<file path="config.mk">
export PLATFORM = ihp-sg13g2
export DESIGN_NAME = mem_refill_arbiter
export DESIGN_NICKNAME = d
export VERILOG_FILES = /design/src/rtl/mem_refill_arbiter.sv
export SDC_FILE = /design/constraint.sdc
export NUM_CORES = 1
export LEC_CHECK = 0
export BUFFER_PORTS_ARGS = -buffer_cell sg13g2_buf_2
export CAP_MARGIN = 20
export CORE_MARGIN = 30
export CORE_UTILIZATION = 44
export CTS_BUF_LIST = sg13g2_buf_4 sg13g2_buf_8
export DETAILED_ROUTE_END_ITERATION = 16
export PLACE_DENSITY = 0.9
export SYNTH_ARGS = -nofsm -noshare
export SYNTH_HDL_FRONTEND = slang
export SYNTH_SLANG_ARGS = --single-unit
</file>
<file path="constraint.sdc">
create_clock -name clk -period 1.5 [get_ports clk]
set_clock_uncertainty 0.1 [all_clocks]
set_input_delay 0.3 -clock clk [delete_from_list [all_inputs] [get_ports clk]]
set_output_delay 0.3 -clock clk [all_outputs]
set_load 0.005 [all_outputs]
</file>
<file path="src/rtl/mem_refill_arbiter.sv">
// mem_refill_arbiter: round-robin owner of the single memory refill port shared by
// the instruction cache (requester 0) and the data cache (requester 1).
module mem_refill_arbiter #(
  parameter int ADDR_W = 20,
  parameter int DATA_W = 32,
  parameter int BEATS  = 4
) (
  input  logic              clk,
  input  logic              reset_n,
  input  logic              req0,
  input  logic [ADDR_W-1:0] addr0,
  output logic              ack0,
  output logic              valid0,
  output logic [DATA_W-1:0] data0,
  input  logic              req1,
  input  logic [ADDR_W-1:0] addr1,
  output logic              ack1,
  output logic              valid1,
  output logic [DATA_W-1:0] data1,
  output logic              m_req,
  output logic [ADDR_W-1:0] m_addr,
  input  logic              m_ack,
  input  logic              m_valid,
  input  logic [DATA_W-1:0] m_data,
  output logic [1:0]        grant,
  output logic              busy,
  output logic              err
);
  localparam int CW = $clog2(BEATS);
  typedef enum logic [1:0] {IDLE, REQ, DATA} state_t;
  state_t            r_state;
  logic [1:0]        r_grant;
  logic              r_m_req;
  logic [ADDR_W-1:0] r_m_addr;
  logic              r_err;
  logic              r_last;
  logic [CW-1:0]     r_cnt;
  logic              w_pick1;
  logic              w_last_beat;
  // r_last is the previous owner; on a tie the other requester wins
  assign w_pick1     = req1 & (~req0 | ~r_last);
  assign w_last_beat = m_valid & (r_cnt == CW'(BEATS - 1));
  always_ff @(posedge clk or negedge reset_n) begin
    if (!reset_n) begin
      r_state  <= IDLE;
      r_grant  <= 2'b00;
      r_m_req  <= 1'b0;
      r_m_addr <= '0;
      r_err    <= 1'b0;
      r_last   <= 1'b1;
      r_cnt    <= '0;
    end else begin
      r_err <= (m_valid & (r_state == IDLE)) | (m_ack & (r_state != REQ));
      case (r_state)
        IDLE: if (req0 | req1) begin
          r_state  <= REQ;
          r_grant  <= w_pick1 ? 2'b10 : 2'b01;
          r_m_addr <= w_pick1 ? addr1 : addr0;
          r_m_req  <= 1'b1;
          r_cnt    <= '0;
        end
        REQ: if (m_ack) begin
          r_state <= DATA;
          r_m_req <= 1'b0;
          r_cnt   <= CW'(m_valid);
        end
        DATA: if (m_valid) begin
          r_cnt <= r_cnt + 1'b1;
          if (w_last_beat) begin
            r_state <= IDLE;
            r_grant <= 2'b00;
            r_last  <= r_grant[1];
          end
        end
        default: r_state <= IDLE;
      endcase
    end
  end
  // acks outside REQ are protocol errors and never reach a requester
  assign ack0   = m_ack & (r_state == REQ) & r_grant[0];
  assign ack1   = m_ack & (r_state == REQ) & r_grant[1];
  assign valid0 = m_valid & r_grant[0];
  assign valid1 = m_valid & r_grant[1];
  assign data0  = m_data;
  assign data1  = m_data;
  assign m_req  = r_m_req;
  assign m_addr = r_m_addr;
  assign grant  = r_grant;
  assign busy   = r_state != IDLE;
  assign err    = r_err;
endmodule

</file>
==> results of run 1 <==
routing by layer:
layer,part of all wire [%],vias up,wire (um)
Metal1,-,710,-
Metal2,58,658,4400
Metal3,40,28,3030
Metal4,1.4,0,102
Metal5,0,-,0
worst max-delay path, delay by kind of cell (launching register included):
family	cells	cell delay, ns
and+or+nand+nor	2	0.28
DFF	1	0.23
buffers and inverters	2	0.22
repair_timing:
action,in CTS,in global routing
hold endpoints to repair,0,0
setup endpoints to repair,0,1
gates resized for setup,0,1
logic make-up (layout without fill, tap and decap cells):
| family | after synthesis | in the layout | share of synthesized area, % |
|---|---|---|---|
| buf+inv | 80 | 106 | 21.3 |
| simple gates | 71 | 71 | 19.6 |
| flops | 29 | 29 | 47.3 |
| compound gates | 33 | 33 | 11.8 |
Yosys cell counts, types with 5 or more instances:
cell type  instances
dfrbpq_1          29
buf_1             65
a22oi_1           22
inv_1              5
o21ai_1            5
nand2_1           43
power by group through the flow:
stage / sequential [uW] / combinational [uW] / clock, uW
2_1_floorplan: 1660 / 531 / 0
3_3_place_gp: 1680 / 854 / 0
3_5_place_dp: 1700 / 899 / 0
4_1_cts: 1690 / 900 / 409
5_1_grt: 1710 / 984 / 443
6_report: 1690 / 887 / 405
stage by stage:
step                      cell area, um^2  worst slack [ns]  cells  hold WS [ns]  util [%]
final                                3330             0.164    239         0.143      51.0
after CTS                            3320            0.0976    239         0.139      51.0
after detailed placement             3180             0.227    227         0.191      48.8
after global routing                 3330            0.0625    239         0.133      51.0
after floorplan                      3010             0.515    213         0.170         -
after global placement               3180             0.292    227         0.187      48.8
registers in the layout (all words and copies together) (netlist names):
register / count
m_addr: 20
grant: 2
r_cnt: 2
r_state: 2
err: 1
m_req: 1
r_last: 1
path summary, 6_finish.rpt:
kind                            startpoint         end  slack, ns
worst max-delay path            r_state[0]        ack0       0.16
worst min-delay path              addr1[1]   m_addr[1]       0.14
worst max register to register  r_state[1]  m_addr[17]       0.30
worst min register to register      r_last      r_last       0.20
max in group asynchronous          reset_n  m_addr[15]       0.77
min in group asynchronous          reset_n  m_addr[10]       0.24
layout by cell type (no fill, tap or decap), drive strengths merged, types with 5 or more instances in the layout:
cell type | Yosys | layout
nor2b | 5 | 5
nand2 | 43 | 43
nor2 | 5 | 5
a22oi | 22 | 22
dfrbpq | 29 | 29
o21ai | 5 | 5
inv | 5 | 8
buf | 75 | 98
area by class of cell:
class	instances	area, um^2
inverters	5	27.2
repair buffers	89	786
fillers	374	3190
multi-input cells	104	945
clock buffers	9	131
flip-flops and latches	29	1420
clock inverters	3	16.3
==> metrics.md, run 1 <==
| Metric | Value |
|---|---|
| Clock share of power | 13.6% |
| Vias per inst | 5.84 |
| Fmax | 0.748 GHz |
| CP Capture Type | output port |
| GRT Overall Usage | 4.97% |
| Period utilization | 89.1% |
| DP Wirelength | 6410 um |
| Critical path's slowest cell | dfrbpq_1 |
| Synth Net Count | 291 |
| Drt initial violations | 99 |
| Fraction of layout cells with a size suffix above 1 | 36.8% |
| DIE AREA | 20400 um^2 |
| Worst EP required | 1.10 ns |
| GP Congestion | 0.538 |
| Width of the die | 143 um |
| Setup TNS | 0 ns |
| Share of the synthesized area in the top cell type | 47.3% |
| Initial antenna violation count | 0 |
| CTS Hold Bufs | 0 |
| Vias in the first global route | 1404 |
| Max FO, Critical Path | 8 |
| Die Y | 143 um |
| I/O pin total | 171 |
| WP data arrival | 0.94 ns |
| Min cycle time layout | 1.34 ns |
| Final Net Count | 316 |
| Vias | 1396 |
| Syn avg cell area | 14.1 um^2 |
| N_taps | 0 |
| Commonest register cell after synthesis | dfrbpq_1 |
| GR Util Metal4 | 0.158% |
| Remaining Overflow, GRT | 0 |
| Cell type with the largest total area after synthesis | dfrbpq_1 |
| Clock buffer count from CTS | 9 |
| Status | finished clean |
| CTS tree | built |
| CTS root buf | buf_4 |
| Hold depth | 3 |
| Clock transition at path regs | 0.04 ns |
| Worst-Margin Slew | 0.221 ns |
| First-pass GRT wire length | 10500 um |
| Pleak | 0.219 uW |
| DRC errors left | 0 |
| Drt pass-1 iters | 4 |
| Initial Utilization | 46.1% |
| Setup Crit Path Kind | flop to output port |
| Final WL | 7530 um |
| Core ar. | 6520 um^2 |
| P&R area growth vs syn | 10.6% |
| Metal3 usage | 7.05% |
| Register area share after synthesis | 47.3% |
| Largest cells by area after synthesis | dfrbpq_1 (47%), buf_1 (16%), nand2_1 (10%), a22oi_1 (7.9%), buf_4 (1.9%) |
| Buffers from clock root to sink, at most | 2 |
| Largest net degree at the start of global routing | 9 |
| H-tree depth | 3 |
| Metal2 GRT Util | 13.4% |
| I/O Buffers | 74 |
| Internal | 2190 uW |
| Sequence of cells on the critical path | buf_2 -> nor2b_1 -> and3_1 -> buf_2 |
| Worst reg-to-reg path cell count | 5 |
| Startpoint types | flop |
| Fin. Hold Viols | 0 |
| Synth unique cells | 23 |
| Clk sinks | 29 |
| Cells after Synth | 213 |
| ANT cells | 0 |
| Max-cap violation count | 0 |
| Synthesis-stage register bit count | 29 |
| Pins over their slew limit | 0 |
| Switch share | 26.4% |
| # rows | 21 |
| Power density cells | 896 nW/um^2 |
| CP max stage delay | 0.23 ns |
| RSZ-0062 raised after global routing | false |
| Mapped cell area | 3010 um^2 |
| Final setup vio count | 0 |
| Net Switching | 787 uW |
| Max IR drop VDD | 0.00634 V |
| HP Class | primary input to flop |
| Worst-skew pair later-pin latency | 0.22 ns |
| Pwr Total | 2980 uW |
| Flop pwr share | 56.6% |
| Rel. slew slack | 91.2% |
| WL/cell | 31.5 um |
| Synth warn | 1 |
| Setup repair bufs after CTS | 0 |
| Busiest layer in global routing | Metal2 |
| Combinational fraction of design power | 29.8% |
| Max-fanout violation count | 0 |
| DRT antenna net count | 0 |
| Most used cell, CP | buf_2 |
Power figures use the tool's default switching activity.
==> run 2, diff against run 1 <==
==> constraint.sdc (replaced) <==
create_clock -name clk -period 1.5 [get_ports clk]
set_clock_uncertainty 0.1 [all_clocks]
set_input_delay 0.15 -clock clk [delete_from_list [all_inputs] [get_ports clk]]
set_output_delay 0.15 -clock clk [all_outputs]
set_load 0.005 [all_outputs]
==> run 2 against run 1 <==
  * Sequential power barely moved
  * Via count increased by 4.6%
  * Core utilization up 3.2 points
  * Sequential share of layout area decreased by 2.5 points
  * Clock power grew 1%
  * Critical path type is now flop to flop
==> metrics.md, run 2 (synthesized netlist as in run 1, its figures left out) <==
| Metric | Value |
|---|---|
| Status | finished clean |
| # rows | 21 (unchanged) |
| Vias | 1460 (+4.6%) |
| Clock buffer count from CTS | 9 (unchanged) |
| WL/cell | 30.9 um (-1.9%) |
| Placed Area | 3160 um^2 (-0.51%) |
| Initial Utilization | 46.1% (unchanged) |
| Power density cells | 847 nW/um^2 (-5.4%) |
| Setup TNS | 0 ns (unchanged) |
| GRT Overall Usage | 5.11% (+0.14 points) |
| Largest register FFs | 20 (unchanged) |
| Max-cap violation count | 0 (unchanged) |
| HP Class | primary input to flop |
| Largest net degree at the start of global routing | 9 (unchanged) |
| Max IR drop VDD | 0.00543 V (-14%) |
| Clock share of power | 13.7% (about the same) |
| H-tree depth | 3 (unchanged) |
| Vias per inst | 5.82 (-0.42%) |
| Fin. Hold Viols | 0 (unchanged) |
| Max FO, Critical Path | 8 (unchanged) |
| DRC errors left | 0 (unchanged) |
| Layout filler cell count | 368 (-1.6%) |
| Most frequent cells in the layout | buf_2 (75), nand2_1 (43), dfrbpq_1 (29) |
| R2R setup slack | 0.26 ns (-0.04 ns) |
| Min cycle time layout | 1.24 ns (-0.0993 ns) |
| I/O Buffers | 74 (unchanged) |
| Register Area | 1420 um^2 (unchanged) |
| Final Net Count | 328 (+3.8%) |
| Remaining Overflow, GRT | 0 (unchanged) |
| Clock transition at path regs | 0.04 ns (about the same) |
| Worst-Margin Slew | 0.225 ns (+0.00346 ns) |
| N_taps | 0 (unchanged) |
| Pins over their slew limit | 0 (unchanged) |
| Final WL | 7750 um (+3.0%) |
| Clk sinks | 29 (unchanged) |
| Vias in the first global route | 1531 (+9.0%) |
| Die Y | 143 um (unchanged) |
| WP data arrival | 1.22 ns (+0.28 ns) |
| RSZ-0062 raised after global routing | false |
| DP Wirelength | 6170 um (-3.8%) |
| Rel. slew slack | 91.0% (-0.14 points) |
| Worst reg-to-reg path cell count | 5 (unchanged) |
| Fmax | 0.808 GHz (+8.0%) |
| CTS tree | built |
| Design area | 3540 um^2 (+6.3%) |
| Internal | 2200 uW (+0.57%) |
| HP Start | addr1[11] |
| DRT antenna net count | 0 (unchanged) |
| Buffers from clock root to sink, at most | 2 (unchanged) |
| Combinational fraction of design power | 30.1% (+0.3 points) |
| CTS root buf | buf_4 |
| Drt pass-1 iters | 4 (unchanged) |
| Worst-skew pair later-pin latency | 0.21 ns (about the same) |
| R2r endpoint | m_addr[8] |
| Max-fanout violation count | 0 (unchanged) |
| Fraction of layout cells with a size suffix above 1 | 34.3% (-2.6 points) |
| Hold depth | 3 (unchanged) |
| DIE AREA | 20400 um^2 (unchanged) |
| CP Capture Type | flop |
| Setup Crit Path Kind | flop to flop |
| First-pass GRT wire length | 10900 um (+3.2%) |
| Core ar. | 6520 um^2 (unchanged) |
| Initial antenna violation count | 0 (unchanged) |
| Worst EP required | 1.49 ns (+0.39 ns) |
| P&R area growth vs syn | 17.6% |
| Multi-input logic area | 945 um^2 (unchanged) |
| Drt initial violations | 123 (+24%) |
| GP Congestion | 0.535 (-0.61%) |
| Flop pwr share | 56.2% (-0.4 points) |
| Net Switching | 792 uW (+0.61%) |
| Width of the die | 143 um (unchanged) |
| WHS | 0.00910 ns (-0.134 ns) |
| Worst r2r src | r_state[0] |
| I/O pin total | 171 (unchanged) |
| Period utilization | 82.5% (-6.6 points) |
| Pleak | 0.209 uW (-4.5%) |
| Startpoint types | flop |
| ANT cells | 0 (unchanged) |
| Final setup vio count | 0 (unchanged) |
| Commonest non-fill, non-tap cell in the layout | buf_2 |
| WHS Endpoint | m_addr[11] |
| Switch share | 26.4% (about the same) |
-- run 2: cell types whose count changed in the layout (fill, tap and decap cells not counted) --
cell	change
dlygate4sd3_1	+14
buf_2	-2
-- run 2: critical path: stages (launching register included) --
cell,delay [ns]
dfrbpq_1,0.23
nor2_2,0.12
nand2b_1,0.23
buf_1,0.20
a22oi_1,0.15
nand2_1,0.09
-- run 2: power groups by stage --
stage | combinational [uW] | clock, uW | sequential (uW)
2_1_floorplan | 531 | 0 | 1660
3_3_place_gp | 850 | 0 | 1680
3_5_place_dp | 880 | 0 | 1690
4_1_cts | 898 | 414 | 1680
5_1_grt | 1000 | 449 | 1710
6_report | 901 | 411 | 1680
-- run 2: how the worst max path moves through the flow --
stage	from	end	cells past startpoint
floorplan	r_state[1]	grant[1]	4
CTS	r_state[0]	ack1	4
global route	r_state[0]	ack1	4
finish	r_state[0]	m_addr[8]	5
detailed placement	req0	grant[1]	6
global placement	req0	grant[1]	6
-- run 2: through the flow --
| step | total power (uW) | utilization, % | setup slack [ns] | std cells |
|---|---|---|---|---|
| 2_1_floorplan | 2190 | - | 0.599 | 213 |
| 3_3_place_gp | 2530 | 48.5 | 0.352 | 225 |
| 3_5_place_dp | 2570 | 48.5 | 0.315 | 225 |
| 4_1_cts | 2990 | 53.0 | 0.288 | 246 |
| 5_1_grt | 3160 | 54.3 | 0.181 | 251 |
| 6_report | 3000 | 54.3 | 0.263 | 251 |
-- run 2: repair_timing --
item / CTS / global route
hold buffers: 9 / 5
endpoints found under the hold margin: 9 / 5
gates resized for setup: 0 / 0
setup buffers: 0 / 0
-- run 2: metal layers --
metal   GRT usage (%)  routed length, um  up-vias  part of all wire (%)
Metal5              0                  0        -                     0
Metal4          0.294                202        0                   2.6
Metal3           7.63               3210       44                    41
Metal2           13.2               4340      683                    56
Metal1              -                  -      733                     -
-- run 2: final cells by class --
class / count / area share, %
Clock inverter: 3 / 0.462
Clock buffer: 9 / 3.69
Multi-Input combinational cell: 104 / 26.7
Timing Repair Buffer: 101 / 28.2
Sequential cell: 29 / 40.2
Inverter: 5 / 0.770
==> run 3, diff against run 2 <==
--- a/config.mk
+++ b/config.mk
@@ -5,13 +5,14 @@
 export SDC_FILE = /design/constraint.sdc
 export NUM_CORES = 1
 export LEC_CHECK = 0
+export ABC_AREA = 1
 export BUFFER_PORTS_ARGS = -buffer_cell sg13g2_buf_2
 export CAP_MARGIN = 20
 export CORE_MARGIN = 30
-export CORE_UTILIZATION = 44
+export CORE_UTILIZATION = 43
 export CTS_BUF_LIST = sg13g2_buf_4 sg13g2_buf_8
 export DETAILED_ROUTE_END_ITERATION = 16
-export PLACE_DENSITY = 0.9
+export PLACE_DENSITY = 0.84
 export SYNTH_ARGS = -nofsm -noshare
 export SYNTH_HDL_FRONTEND = slang
 export SYNTH_SLANG_ARGS = --single-unit
==> constraint.sdc (replaced) <==
create_clock -name clk -period 1.2 [get_ports clk]
set_clock_uncertainty 0.1 [all_clocks]
set_input_delay 0.12 -clock clk [delete_from_list [all_inputs] [get_ports clk]]
set_output_delay 0.12 -clock clk [all_outputs]
set_load 0.005 [all_outputs]
==> run 3 against run 2 <==
  * Combinational power grew 54%
  * Total power increased by 34%
  * Global-route usage is 0.42 points lower
  * Cell area is 13% higher
  * Count of clock-buffer cells in the layout is the same
  * Synthesized area is 14% higher
  * First-iteration DRC count decreased by 29%
  * Largest cell class unchanged
  * Largest power group unchanged
==> metrics.md, run 3 <==
| Metric | Value |
|---|---|
| Status | finished clean |
| I/O pin total | 171 (unchanged) |
| R2R setup slack | 0.08 ns (-0.18 ns) |
| Register area share after synthesis | 41.4% (-5.8 points) |
| Synth Net Count | 338 (+16%) |
| Largest register FFs | 20 (unchanged) |
| Period utilization | 93.5% |
| ANT cells | 0 (unchanged) |
| Max-fanout violation count | 0 (unchanged) |
| Vias per inst | 5.29 (-9.0%) |
| Cells after Synth | 260 (+22%) |
| Setup Crit Path Kind | primary input to output port |
| HP Class | primary input to flop |
| Width of the die | 149 um (+4.7%) |
| WP data arrival | 0.90 ns (-0.32 ns) |
| Final Net Count | 384 (+17%) |
| WL/cell | 25.1 um (-19%) |
| Net Switching | 1120 uW (+42%) |
| Vias | 1625 (+11%) |
| Clock buffer count from CTS | 9 (unchanged) |
| Power density cells | 1010 nW/um^2 (+19%) |
| # rows | 23 (+9.5%) |
| Min cycle time layout | 1.12 ns |
| DRC errors left | 0 (unchanged) |
| Combinational fraction of design power | 34.6% (+4.5 points) |
| Top-count cell post-synth | buf_1 |
| Remaining Overflow, GRT | 0 (unchanged) |
| CTS root buf | buf_4 |
| Clk sinks | 29 (unchanged) |
| Initial antenna violation count | 0 (unchanged) |
| Fmax | 0.892 GHz |
| Worst EP required | 0.98 ns (-0.51 ns) |
| Initial Utilization | 44.4% (-1.7 points) |
| Synth unique cells | 21 (-8.7%) |
| Multi-input logic area | 1120 um^2 (+19%) |
| Pleak | 0.259 uW (+24%) |
| Commonest non-fill, non-tap cell in the layout | buf_2 |
| Core ar. | 7720 um^2 (+18%) |
| Vias in the first global route | 1612 (+5.3%) |
| Worst r2r src | r_state[1] |
| GP Congestion | 0.515 (-3.7%) |
| DP Wirelength | 6480 um (+5.0%) |
| First-pass GRT wire length | 11100 um (+1.7%) |
| Critical path's slowest cell | dlygate4sd3_1 |
| WHS | 0.0143 ns (+0.00518 ns) |
| Flop pwr share | 52.7% (-3.5 points) |
| N_taps | 0 (unchanged) |
| Internal | 2890 uW (+31%) |
| R2r endpoint | m_addr[1] |
| DIE AREA | 22300 um^2 (+9.5%) |
| Worst-Margin Slew | 0.247 ns (+0.0226 ns) |
| P&R area growth vs syn | 16.2% |
| Commonest register cell after synthesis | dfrbpq_1 |
| WHS Endpoint | m_addr[10] |
| GRT Overall Usage | 4.69% (-0.42 points) |
| Max FO, Critical Path | 3 (-5) |
| Share of the synthesized area in the top cell type | 41.4% (-5.8 points) |
| Drt pass-1 iters | 4 (unchanged) |
| Fin. Hold Viols | 0 (unchanged) |
| Pins over their slew limit | 0 (unchanged) |
| Max-cap violation count | 0 (unchanged) |
| Setup TNS | 0 ns (unchanged) |
| Register Area | 1420 um^2 (+0.13%) |
| Sequence of cells on the critical path | dlygate4sd3_1 -> buf_2 -> inv_1 -> nor2_2 -> inv_1 -> nor2_1 -> buf_2 |
| Mapped cell area | 3430 um^2 (+14%) |
| Largest cells by area after synthesis | dfrbpq_1 (41%), buf_1 (14%), nand2_1 (12%), a21oi_2 (7.6%), o21ai_1 (7.4%) |
| Clock transition at path regs | 0.03 ns (about the same) |
| Drt initial violations | 87 (-29%) |
| Final setup vio count | 0 (unchanged) |
| CTS tree | built |
| Max IR drop VDD | 0.00898 V (+65%) |
| Commonest cells post-synth | buf_1 (64), nand2_1 (59), inv_1 (31) |
| Clock share of power | 12.7% (-1.0 points) |
| Most frequent cells in the layout | buf_2 (80), nand2_1 (59), inv_1 (34) |
| Largest net degree at the start of global routing | 9 (unchanged) |
| RSZ-0062 raised after global routing | false |
| DRT antenna net count | 0 (unchanged) |
| CP Capture Type | output port |
| Hold depth | 3 (unchanged) |
| H-tree depth | 3 (unchanged) |
| Layout filler cell count | 456 (+24%) |
| Cell type with the largest total area after synthesis | dfrbpq_1 |
| Worst reg-to-reg path cell count | 8 (+3) |
| Die Y | 149 um (+4.7%) |
| Buffers from clock root to sink, at most | 2 (unchanged) |
| I/O Buffers | 74 (unchanged) |
| Fraction of layout cells with a size suffix above 1 | 39.1% (+4.8 points) |
| CP max stage delay | 0.35 ns (+0.12 ns) |
| Worst-skew pair later-pin latency | 0.22 ns (about the same) |
| Final WL | 7720 um (-0.48%) |
| Syn avg cell area | 13.2 um^2 (-6.6%) |
| Rel. slew slack | 90.1% (-0.90 points) |
| Synthesis-stage register bit count | 29 (unchanged) |
| Synth warn | 1 (unchanged) |
| Startpoint types | primary input |
| Switch share | 28.0% (+1.6 points) |
| HP Start | addr1[10] |
==> run 3: worst max-delay path: cells and delay by family <==
| family | cells | cell delay [ns] |
|---|---|---|
| buf+inv | 5 | 0.64 |
| simple gates | 2 | 0.14 |
==> run 3: worst max-delay path by stage <==
stage          cells past startpoint  slack, ns          to        from
6_report                           7       0.08        ack1       m_ack
5_1_grt                            8      0.009   m_addr[1]  r_state[1]
4_1_cts                            8       0.04   m_addr[1]  r_state[0]
3_5_place_dp                       8      -0.03   m_addr[1]  r_state[0]
3_3_place_gp                       8       0.13  m_addr[17]        req0
2_1_floorplan                      6       0.33    grant[0]  r_state[0]
==> run 3: metrics by stage <==
stage / setup WS, ns / std cells / area, um^2 / power [uW] / utilization (%)
4_1_cts: 0.0359 / 304 / 3930 / 4030 / 50.9
6_report: 0.0785 / 307 / 3980 / 4010 / 51.6
5_1_grt: 0.00896 / 307 / 3980 / 4270 / 51.6
2_1_floorplan: 0.334 / 260 / 3430 / 2950 / -
3_3_place_gp: 0.127 / 281 / 3610 / 3420 / 46.8
3_5_place_dp: -0.0328 / 282 / 3620 / 3480 / 46.9
==> run 3: what timing repair did <==
action / 4_1_cts / 5_1_grt
endpoints found under the hold margin: 10 / 2
hold buffers: 10 / 2
resized for setup: 1 / 3
setup buffers: 0 / 1
cloned: 0 / 0
pin swaps: 0 / 1
endpoints found under the setup margin: 4 / 7
==> run 3: logic make-up (layout without fill, tap and decap cells) <==
| group | after synthesis | after routing | synth area share, % |
|---|---|---|---|
| buffers and inverters | 107 | 154 | 25.9 |
| AND/OR/NAND/NOR | 74 | 74 | 16.5 |
| flip-flops | 29 | 29 | 41.4 |
| AO/OA/AOI/OAI | 50 | 50 | 16.2 |
==> run 3: layout make-up <==
type / count / share of cell area, %
repair buffers: 109 / 27.8
multi-input cells: 124 / 28.2
clock inverters: 3 / 0.410
clock buffers: 9 / 3.28
inverters: 33 / 4.60
flip-flops and latches: 29 / 35.7
==> run 3: layer usage <==
layer | global-route usage (%) | routed length [um] | up-vias
Metal1 | - | - | 853
Metal2 | 12.8 | 4470 | 729
Metal3 | 6.55 | 2980 | 43
Metal4 | 0.164 | 267 | 0
Metal5 | 0 | 0 | -
==> run 3: power groups by stage <==
| stage | Combinational, uW | Clock, uW | Sequential [uW] |
|---|---|---|---|
| CTS | 1380 | 536 | 2110 |
| finish | 1390 | 509 | 2110 |
| global route | 1550 | 576 | 2140 |
| global placement | 1300 | 0 | 2120 |
| detailed placement | 1370 | 0 | 2120 |
| floorplan | 845 | 0 | 2100 |
